[src/rtl/inst_fetch_buffer.sv]
// Fetch stage: owns the fetch PC, sequences instruction memory reads
// and queues returned words in a prefetch FIFO for the control unit.
module inst_fetch_buffer #(
  parameter  int DEPTH  = 4,
  parameter  int ADDR_W = 5,
  parameter  int INST_W = 32,
  localparam int PTR_W  = $clog2(DEPTH),
  localparam int CNT_W  = PTR_W + 1
) (
  input  logic              clk,
  input  logic              sys_rst,
  output logic              mem_req,
  output logic [ADDR_W-1:0] mem_addr,
  input  logic              mem_ack,
  input  logic [INST_W-1:0] mem_rdata,
  output logic              inst_valid,
  output logic [INST_W-1:0] inst_data,
  output logic [ADDR_W-1:0] inst_pc,
  input  logic              inst_ready,
  input  logic              redirect,
  input  logic [ADDR_W-1:0] redirect_pc,
  input  logic              halt,
  output logic [CNT_W-1:0]  fifo_count
);

  typedef enum logic [1:0] {
    IDLE,
    REQ,
    DRAIN,
    HALTED
  } state_t;

  state_t            state, state_nx;
  logic [ADDR_W-1:0] pc_q, pc_nx;
  logic [ADDR_W-1:0] addr_q, addr_nx;

  logic [INST_W-1:0] data_q [DEPTH];
  logic [ADDR_W-1:0] tag_q  [DEPTH];
  logic [PTR_W-1:0]  wr_ptr, rd_ptr;
  logic [CNT_W-1:0]  cnt_q, cnt_post;
  logic              push, pop, room;

  assign push     = (state == REQ) && mem_ack && !redirect;
  assign pop      = (cnt_q != '0) && inst_ready;
  assign cnt_post = cnt_q + CNT_W'(push) - CNT_W'(pop);
  assign room     = cnt_post < CNT_W'(DEPTH);

  always_comb begin
    state_nx = state;
    pc_nx    = pc_q;
    addr_nx  = addr_q;
    unique case (state)
      IDLE: begin
        if (redirect) pc_nx = redirect_pc;
        if (!halt && (redirect || cnt_q < CNT_W'(DEPTH))) begin
          state_nx = REQ;
          addr_nx  = redirect ? redirect_pc : pc_q;
        end
      end
      REQ: begin
        if (redirect) begin
          pc_nx = redirect_pc;
          if (!mem_ack)  state_nx = DRAIN;
          else if (halt) state_nx = HALTED;
          else           addr_nx  = redirect_pc;
        end else if (mem_ack) begin
          pc_nx = addr_q + 1'b1;
          if (halt)      state_nx = HALTED;
          else if (room) addr_nx  = addr_q + 1'b1;
          else           state_nx = IDLE;
        end
      end
      // outstanding read is completed but its data thrown away
      DRAIN: begin
        if (redirect) pc_nx = redirect_pc;
        if (mem_ack)  state_nx = IDLE;
      end
      HALTED: begin
        if (redirect) pc_nx = redirect_pc;
        if (!halt)    state_nx = IDLE;
      end
      default: state_nx = IDLE;
    endcase
  end

  always_ff @(posedge clk or negedge sys_rst) begin
    if (!sys_rst) begin
      state  <= IDLE;
      pc_q   <= '0;
      addr_q <= '0;
    end else begin
      state  <= state_nx;
      pc_q   <= pc_nx;
      addr_q <= addr_nx;
    end
  end

  always_ff @(posedge clk or negedge sys_rst) begin
    if (!sys_rst) begin
      wr_ptr <= '0;
      rd_ptr <= '0;
      cnt_q  <= '0;
      for (int i = 0; i < DEPTH; i++) begin
        data_q[i] <= '0;
        tag_q[i]  <= '0;
      end
    end else if (redirect) begin
      rd_ptr <= wr_ptr;
      cnt_q  <= '0;
    end else begin
      if (push) begin
        data_q[wr_ptr] <= mem_rdata;
        tag_q[wr_ptr]  <= addr_q;
        wr_ptr         <= wr_ptr + 1'b1;
      end
      if (pop) rd_ptr <= rd_ptr + 1'b1;
      cnt_q <= cnt_post;
    end
  end

  assign mem_req    = (state == REQ) || (state == DRAIN);
  assign mem_addr   = addr_q;
  assign inst_valid = cnt_q != '0;
  assign inst_data  = data_q[rd_ptr];
  assign inst_pc    = tag_q[rd_ptr];
  assign fifo_count = cnt_q;

endmodule

[config.mk]
export PLATFORM = asap7
export DESIGN_NAME = inst_fetch_buffer
export DESIGN_NICKNAME = d
export VERILOG_FILES = /design/src/rtl/inst_fetch_buffer.sv
export SDC_FILE = /design/constraint.sdc
export NUM_CORES = 1
export LEC_CHECK = 0
export BUFFER_PORTS_ARGS = -buffer_cell BUFx2_ASAP7_75t_R
export CAP_MARGIN = 10
export CORE_MARGIN = 3
export CORE_UTILIZATION = 25
export CORNER = TC
export CTS_CLUSTER_SIZE = 40
export DETAILED_ROUTE_END_ITERATION = 6
export GPL_TIMING_DRIVEN = 0
export REMOVE_ABC_BUFFERS = 1
export SLEW_MARGIN = 10
export SYNTH_ARGS = -nofsm -noshare
export SYNTH_HDL_FRONTEND = slang
export SYNTH_SLANG_ARGS = --single-unit
[constraint.sdc]
# times in ps, capacitances in fF
create_clock -name clk -period 1010 [get_ports clk]
set_input_delay 151.5 -clock clk [delete_from_list [all_inputs] [get_ports clk]]
set_output_delay 151.5 -clock clk [all_outputs]
set_load 2 [all_outputs]
==> reports/qor.yml, run 1 <==
clocking:
  cts_buffers: 17
  cts-root-buf: "BUFx8"
  clk_latency_ps: 89
  ctsHoldBuffers: 0
  cts_tree: "done"
  cts_setup_buffers: 0
  cts.clk_slew.worst_paths_ps: 14
  clockBufferDepth: 2
  h-tree-depth: 4
  cts_num_sinks: 167
  cts_resized: 0
power_and_ir_drop:
  ir_drop_mv: 2.02
  power_w: 0.00122
  power.density_mw_per_mm2: 7900
  p_leak_nw: 109
timing:
  rsz0062_at_grt: "false"
  skew_ps: 13.6
  max_freq_mhz: 1800
  final_max_slew_viol_count: 0
  period_needed_ps: 556
  max-slew-margin-rel_pct: 54.0
  period_share_pct: 55.1
  timing.hold.ws_ps: 69.0
  tightest_slew_ps: 147
  finalSetupTns_ps: 0
  setup-violations-final: 0
  hold_viol: 0
drt:
  wl_m2_um: 1180
  viasPerCell: 6.53
  wl_m3_um: 1430
  first_iter_violations: 204
  wl_per_cell_um: 2.32
  ant_nets: 0
  vias: 8519
  drc_errors: 0
  drt_wl_total_um: 3020
  route.m4.wl_um: 291
  dr.pass1.iters: 4
die:
  die_area_um2: 818
  initial_core_util_pct: 25.6
  ios: 90
  fp.coreArea_um2: 500
  die_w_um: 28.6
  rows: 82
  die_y_um: 28.6
logic_synthesis:
  synth_flop_cell: "DFFASRHQNx1"
  yosysWarnings: 1
  ys_types: 31
  synth-seq-cells: 167
  synth_seq_area_share_pct: 49.6
  syn_area_um2: 128
  async_reset_ff_share_pct: 100
  synth_area_per_cell_um2: 0.145
  netlist_instances: 881
critical_path:
  crit_fanout: 21
  worstReg2RegStart: "state[0]"
  required_ps: 859
  crit_path_end_kind: "output pin"
  crit_arrival_ps: 405
  cp-start-kind: "flip-flop"
  critical_path_class: "flip-flop to output pin"
  rr_worst_depth: 10
  rrSetupSlack_ps: 518
  rr_endpoint: "state[0]"
cells_and_area:
  fill_cells: 2197
  multi_input_area_um2: 55.3
  antenna_cells: 0
  drive_above_1_share_pct: 28.5
  fin_area_um2: 154
  final_cell_mix: "AO21x1, DFFASRHQNx1, TIEHIx1"
  final_nets: 1173
  syn2layout_area_growth_pct: 20.8
  mostFrequentLayoutCell: "AO21x1"
  ff_latch_area_um2: 63.3
global_route:
  grt-ovfl-total: 0
  grt_use_total_pct: 4.56
  grt_first_pass_wirelength_um: 4630
  grt_max_degree: 63
  grt_pass1_vias: 8002
placement:
  placed_area_um2: 147
  dpl.hpwl_um: 2210
  gp_congestion: 0.510
  place.port_buffers: 89
hold_path:
  hold_path_class: "input pin to asynchronous set/reset pin"
status:
  status: "finished clean"
flow_run:
  drv_cap: 0
[worst max-delay path by stage]
| stage | from | endpoint | slack, ps |
|---|---|---|---|
| 2_1_floorplan | rd_ptr[0] | inst_data[0] | 72 |
| 3_3_place_gp | rd_ptr[0] | inst_data[5] | -249 |
| 3_5_place_dp | redirect | state[0] | 441 |
| 4_1_cts | rd_ptr[1] | inst_data[5] | 450 |
| 5_1_grt | rd_ptr[1] | inst_data[1] | 432 |
| 6_report | rd_ptr[1] | inst_data[1] | 454 |
[layout make-up]
class | count | share of cell area, %
Clock buffer | 23 | 4.07
Inverter | 66 | 1.92
Tap cell | 164 | 3.10
Clock inverter | 8 | 0.501
Multi-Input combinational cell | 583 | 35.8
Tie cell | 167 | 4.73
Timing Repair Buffer | 127 | 8.84
Sequential cell | 167 | 41.0
[per-layer routing]
metal	GRT usage (%)	share of wire [%]
M2	9.63	39
M3	8.60	47
M4	2.33	9.6
M5	1.82	3.9
M7	0	0
M6	0	0
[critical path: stages (launching register included)]
cell         delay (ps)
DFFASRHQNx1         100
BUFx6f               37
INVx2                29
BUFx12               42
OA211x2              49
AO21x1               23
BUFx2                22
[metrics by stage]
stage,setup WS [ps],std cells,util [%]
after floorplan,72.2,983,-
after global placement,-249,1236,28.0
after detailed placement,441,1274,29.5
after CTS,450,1305,30.9
after global routing,432,1305,30.9
final,454,1305,30.9
[state kept, by name, summed over array words and instances (netlist names)]
signal      cells
mem_addr        5
rd_ptr          2
data_q        128
wr_ptr          2
fifo_count      3
state           2
tag_q          20
pc_q            5
[synth_stat cells (all sizes together), types with 2 or more instances]
| cell | number | area, um2 |
|---|---|---|
| INV | 66 | 2.93 |
| NAND2 | 64 | 5.60 |
| NOR3 | 2 | 0.321 |
| OR2 | 33 | 2.89 |
| NOR2 | 107 | 9.36 |
| OAI21 | 35 | 4.08 |
| AO21 | 184 | 16.1 |
| AOI21 | 4 | 0.467 |
| AND3 | 10 | 0.875 |
| AND4 | 2 | 0.219 |
| OA211 | 42 | 4.90 |
| DFFASRHQN | 167 | 63.3 |
| OR4 | 3 | 0.306 |
| OR3 | 6 | 0.525 |
| XNOR2 | 9 | 1.44 |
| BUF | 64 | 6.15 |
| AND2 | 48 | 4.20 |
| OA21 | 27 | 2.76 |
[power breakdown]
group	switching, W	internal [W]	leakage [nW]
clock network	0.0000875	0.000135	10.7
registers	0.0000807	0.000346	29.6
logic	0.000263	0.000307	68.6
total	0.000431	0.000788	109
[cells by family (layout without fill, tap and decap cells)]
group | after synthesis | after routing | synth area share (%)
xor+xnor | 10 | 10 | 1.26
other cells | 1 | 167 | 0.0342
flops | 167 | 167 | 49.6
buf+inv | 130 | 224 | 7.11
fa+ha+maj | 1 | 1 | 0.160
compound gates | 296 | 296 | 22.7
simple gates | 276 | 276 | 19.1
(Power assumes the default switching activity.)
==> run 2: changes to the inputs <==
==> constraint.sdc (replaced) <==
# times in ps, capacitances in fF
create_clock -name clk -period 551 [get_ports clk]
set_input_delay 82.65 -clock clk [delete_from_list [all_inputs] [get_ports clk]]
set_output_delay 82.65 -clock clk [all_outputs]
set_load 2 [all_outputs]
==> run 2 against run 1 <==
Compared with the run above:
- sequential power rose by 83%
- wire length barely moved
- critical path depth rose by 4
- first-iteration DRC count fell by 4.4%
- via count rose by 0.16%
==> reports/qor.yml, run 2 (same netlist as run 1, synthesis figures left out) <==
timing:
  period_needed_ps: 491
  hold_viol: 0
  max-slew-margin-rel_pct: 52.5
  tightest_slew_ps: 152
  setup-violations-final: 0
  timing.hold.ws_ps: 15.3
  rsz0062_at_grt: "false"
  finalSetupTns_ps: 0
  skew_ps: 13.5
  max_freq_mhz: 2040
  period_share_pct: 89.0
  final_max_slew_viol_count: 0
clocking:
  cts_num_sinks: 167
  cts.clk_slew.worst_paths_ps: 14
  cts_resized: 0
  h-tree-depth: 4
  clockBufferDepth: 2
  cts_tree: "done"
  ctsHoldBuffers: 1
  clk_latency_ps: 89
  cts_buffers: 17
  cts-root-buf: "BUFx8"
  cts_setup_buffers: 0
power_and_ir_drop:
  power_frac_comb_pct: 46.8
  p_int_w: 0.00144
  p_seq_share_pct: 35.0
  switchingPower_w: 0.000790
  power.density_mw_per_mm2: 14500
  clkPwrFrac_pct: 18.2
  p_leak_nw: 109
  power_w: 0.00223
  ir_drop_mv: 3.71
  p_sw_share_pct: 35.4
critical_path:
  crit_arrival_ps: 558
  required_ps: 619
  crit_fanout: 12
  critical_path_class: "flip-flop to flip-flop"
  crit_path_end_kind: "flip-flop"
  cp-start-kind: "flip-flop"
die:
  die_w_um: 28.6
  rows: 82
  die_area_um2: 818
  ios: 90
  initial_core_util_pct: 25.6
  die_y_um: 28.6
  fp.coreArea_um2: 500
hold_path:
  hold_path_class: "input pin to flip-flop"
cells_and_area:
  mostFrequentLayoutCell: "AO21x1"
  top_regs: "data_q: 128 flops, tag_q: 20 flops"
  drive_above_1_share_pct: 28.5
  utilization_pct: 30.9
  syn2layout_area_growth_pct: 20.9
  final_nets: 1174
  final_cell_mix: "AO21x1, DFFASRHQNx1, TIEHIx1"
  antenna_cells: 0
  fin_area_um2: 154
  largest_register_ffs: 128
  top_register: "data_q"
drt:
  dr.pass1.iters: 4
  ant_nets: 0
  drt_wl_total_um: 3030
  drc_errors: 0
  vias: 8533
  wl_per_cell_um: 2.32
  first_iter_violations: 195
  viasPerCell: 6.53
global_route:
  grt_first_pass_wirelength_um: 4630
  grt_use_total_pct: 4.56
  grt_max_degree: 63
  grt_pass1_vias: 8001
  grt-ovfl-total: 0
placement:
  gp_congestion: 0.510
  dpl.hpwl_um: 2210
  place.port_buffers: 89
  placed_area_um2: 147
status:
  status: "finished clean"
flow_run:
  drv_cap: 0
run 2: path summary, 6_finish.rpt:
kind / slack [ps] / startpoint / depth (start not counted) / endpoint
setup / recovery: 60 / state[0] / 10 / state[0]
hold / removal: 15 / redirect_pc[0] / 2 / pc_q[0]
setup reg to reg: 60 / state[0] / 10 / state[0]
hold reg to reg: 69 / data_q[8] / 2 / data_q[8]
max in group asynchronous: 403 / sys_rst / 3 / data_q[13]
min in group asynchronous: 18 / sys_rst / 2 / fifo_count[2]
run 2: area by class of cell:
class / instances / area (um2)
Fill cell: 2197 / 345
Tap cell: 164 / 4.78
Clock inverter: 8 / 0.773
Clock buffer: 23 / 6.28
Tie cell: 167 / 7.30
Inverter: 66 / 2.96
Sequential cell: 167 / 63.3
Timing Repair Buffer: 128 / 13.7
Multi-Input combinational cell: 583 / 55.3
run 2: through the flow:
step / instances / setup WS, ps
after floorplan: 983 / -318
after global placement: 1236 / -639
after detailed placement: 1274 / 51.2
after CTS: 1306 / 59.6
after global routing: 1306 / 41.9
final: 1306 / 60.5
run 2: metal layers:
| metal | wire length, um | GRT usage [%] |
|---|---|---|
| M7 | 0 | 0 |
| M6 | 0 | 0 |
| M5 | 119 | 1.82 |
| M4 | 294 | 2.33 |
| M3 | 1430 | 8.61 |
| M2 | 1180 | 9.63 |
run 2: power groups by stage:
stage | registers (W) | clock network, W | logic (W)
detailed placement | 0.000791 | 0 | 0.00106
global placement | 0.000840 | 0 | 0.000960
global route | 0.000796 | 0.000429 | 0.00111
CTS | 0.000784 | 0.000416 | 0.00107
finish | 0.000783 | 0.000407 | 0.00105
floorplan | 0.000813 | 0 | 0.000770
run 2: critical path: stages (launching register included):
cell         delay [ps]
DFFASRHQNx1          99
INVx1                57
AND4x2               56
XNOR2x2              42
OR2x2                25
FAx1                 23
XNOR2x2              46
XNOR2x2              30
OA211x2              36
OR4x1                43
OAI21x1              10
==> run 3: changes to the inputs <==
--- a/config.mk
+++ b/config.mk
@@ -7,12 +7,15 @@
 export LEC_CHECK = 0
 export BUFFER_PORTS_ARGS = -buffer_cell BUFx2_ASAP7_75t_R
 export CAP_MARGIN = 10
+export CELL_PAD_IN_SITES_DETAIL_PLACEMENT = 0
+export CELL_PAD_IN_SITES_GLOBAL_PLACEMENT = 1
 export CORE_MARGIN = 3
 export CORE_UTILIZATION = 25
 export CORNER = TC
 export CTS_CLUSTER_SIZE = 40
 export DETAILED_ROUTE_END_ITERATION = 6
 export GPL_TIMING_DRIVEN = 0
+export PLACE_DENSITY_LB_ADDON = 0.1
 export REMOVE_ABC_BUFFERS = 1
 export SLEW_MARGIN = 10
 export SYNTH_ARGS = -nofsm -noshare
==> constraint.sdc (replaced) <==
# times in ps, capacitances in fF
create_clock -name clk -period 440 [get_ports clk]
set_input_delay 66 -clock clk [delete_from_list [all_inputs] [get_ports clk]]
set_output_delay 66 -clock clk [all_outputs]
set_load 2 [all_outputs]
==> run 3 against run 2 <==
Compared with the run above:
- count of clock-buffer cells in the layout up 6
- register-to-register slack worse by 40 ps
- core utilization rose by 0.24 points
- setup slack got worse by 40 ps
- non-clock buffer count is 13 higher
- sequential cell count did not move
- critical path depth is the same
- via count up 0.90%
- wire length increased by 8.0%
==> reports/qor.yml, run 3 (same netlist as run 1, synthesis figures left out) <==
status:
  status: "finished clean"
clocking:
  clk_latency_ps: 83
  cts_num_sinks: 167
  cts_buffers: 17
  clockBufferDepth: 2
  cts-root-buf: "BUFx8"
  cts_tree: "done"
  h-tree-depth: 4
  cts.clk_slew.worst_paths_ps: 14
critical_path:
  cp_common_cell: "XNOR2x2"
  crit_fanout: 6
  cp-start-kind: "flip-flop"
  critPathSlowestCell: "DFFASRHQNx1"
  crit_arrival_ps: 483
  cpLargestDelayFamily: "simple AND/OR/NAND/NOR gates"
  required_ps: 504
  crit_path_end_kind: "flip-flop"
  critical_path_class: "flip-flop to flip-flop"
  crit_chain: "NAND3x1 -> AND2x2 -> XNOR2x2 -> OR2x2 -> FAx1 -> XNOR2x2 -> XNOR2x2 -> OA211x2 -> OR4x1 -> OAI21x1"
  path_buf_inv: 0
  max_stage_delay_ps: 87
global_route:
  grt-ovfl-total: 0
  grt_use_total_pct: 4.89
  grt_first_pass_wirelength_um: 4890
  grt_max_degree: 62
  grt_pass1_vias: 7917
cells_and_area:
  drive_above_1_share_pct: 29.4
  largest_register_ffs: 128
  syn2layout_area_growth_pct: 21.8
  final_nets: 1187
  final_cell_mix: "AO21x1, DFFASRHQNx1, TIEHIx1"
  top_regs: "data_q: 128 flops, tag_q: 20 flops"
  antenna_cells: 0
  mostFrequentLayoutCell: "AO21x1"
  top_register: "data_q"
die:
  die_w_um: 28.6
  rows: 82
  die_area_um2: 818
  die_y_um: 28.6
  fp.coreArea_um2: 500
  initial_core_util_pct: 25.6
  ios: 90
drt:
  dr.pass1.iters: 4
  drt_wl_total_um: 3270
  wl_m2_um: 1450
  ant_nets: 0
  vias: 8610
  route.m4.wl_um: 231
  first_iter_violations: 185
  wl_m3_um: 1470
  drc_errors: 0
  wl_per_cell_um: 2.48
  viasPerCell: 6.53
placement:
  gp_congestion: 0.517
  pre_cts_ws_ps: -56.6
  dpl.hpwl_um: 2310
  place.port_buffers: 89
power_and_ir_drop:
  p_int_w: 0.00184
  ir_drop_mv: 3.54
  power.density_mw_per_mm2: 18100
  power_frac_comb_pct: 47.4
  p_sw_share_pct: 34.7
  clkPwrFrac_pct: 18.3
  switchingPower_w: 0.000977
  p_leak_nw: 110
  p_seq_share_pct: 34.3
timing:
  tightest_slew_ps: 149
  hold_viol: 0
  period_needed_ps: 419
  finalSetupTns_ps: 0
  final_max_slew_viol_count: 0
  period_share_pct: 95.3
  max_freq_mhz: 2390
  fin_ws_ps: 20.7
  rsz0062_at_grt: "false"
  max-slew-margin-rel_pct: 53.6
  setup-violations-final: 0
  skew_ps: 7.57
hold_path:
  hold_path_class: "input pin to flip-flop"
flow_run:
  drv_cap: 0
[run 3: cell count changes in the layout (fill, tap and decap cells not counted), moves of 2 or more]
cell,change
BUFx2,+5
INVx6,-2
BUFx6f,+14
BUFx8,+3
BUFx3,+6
BUFx10,-10
INVx4,-4
[run 3: power by group through the flow]
| stage | combinational [W] | sequential (W) | clock, W |
|---|---|---|---|
| global route | 0.00143 | 0.000984 | 0.000542 |
| finish | 0.00134 | 0.000967 | 0.000514 |
| CTS | 0.00136 | 0.000971 | 0.000525 |
| global placement | 0.00116 | 0.00104 | 0 |
| detailed placement | 0.00134 | 0.000992 | 0 |
| floorplan | 0.000965 | 0.00102 | 0 |
[run 3: cell type report]
type                       instances  area (um2)
tap                              164        4.78
multi-input combinational        583        55.3
timing repair buffer             141        14.8
fill                            2377         344
tie                              167        7.30
clock buffer                      29        7.03
inverter                          66        3.00
clock inverter                     1      0.0729
sequential                       167        63.3
[run 3: repair_timing]
| action | in CTS | in global routing |
|---|---|---|
| pin swaps | 0 | 0 |
| setup buffers | 3 | 3 |
| gates resized for setup | 2 | 1 |
| endpoints found under the setup margin | 44 | 4 |
| hold buffers | 3 | 0 |
| endpoints found under the hold margin | 33 | 0 |
[run 3: worst paths after layout]
kind                                     from           to  slack [ps]  depth (start not counted)
worst max-delay path            fifo_count[2]     state[0]          21                         10
max in group asynchronous             sys_rst   data_q[37]         248                          6
worst min-delay path            mem_rdata[24]  data_q[120]           7                          2
worst min register to register     data_q[10]   data_q[10]          69                          2
worst max register to register  fifo_count[2]     state[0]          21                         10
min in group asynchronous             sys_rst   data_q[33]          17                          3
[run 3: metrics by stage]
step	instances	util, %	power, W	hold slack (ps)	cell area, um2
detailed placement	1279	29.6	0.00233	66.4	148
global placement	1236	28.0	0.00220	69.4	140
CTS	1315	31.1	0.00286	3.56	155
global route	1318	31.1	0.00296	1.50	156
floorplan	983	-	0.00198	44.8	129
finish	1318	31.1	0.00282	7.41	156
[run 3: metal layers]
layer | part of all wire [%] | vias to the layer above | track usage (%)
M4 | 7.1 | 80 | 2.35
M3 | 45 | 267 | 8.76
M2 | 44 | 5015 | 11.4
M6 | 0 | 0 | 0
M1 | - | 3248 | -
M7 | 0 | - | 0
M5 | 3.3 | 0 | 1.44
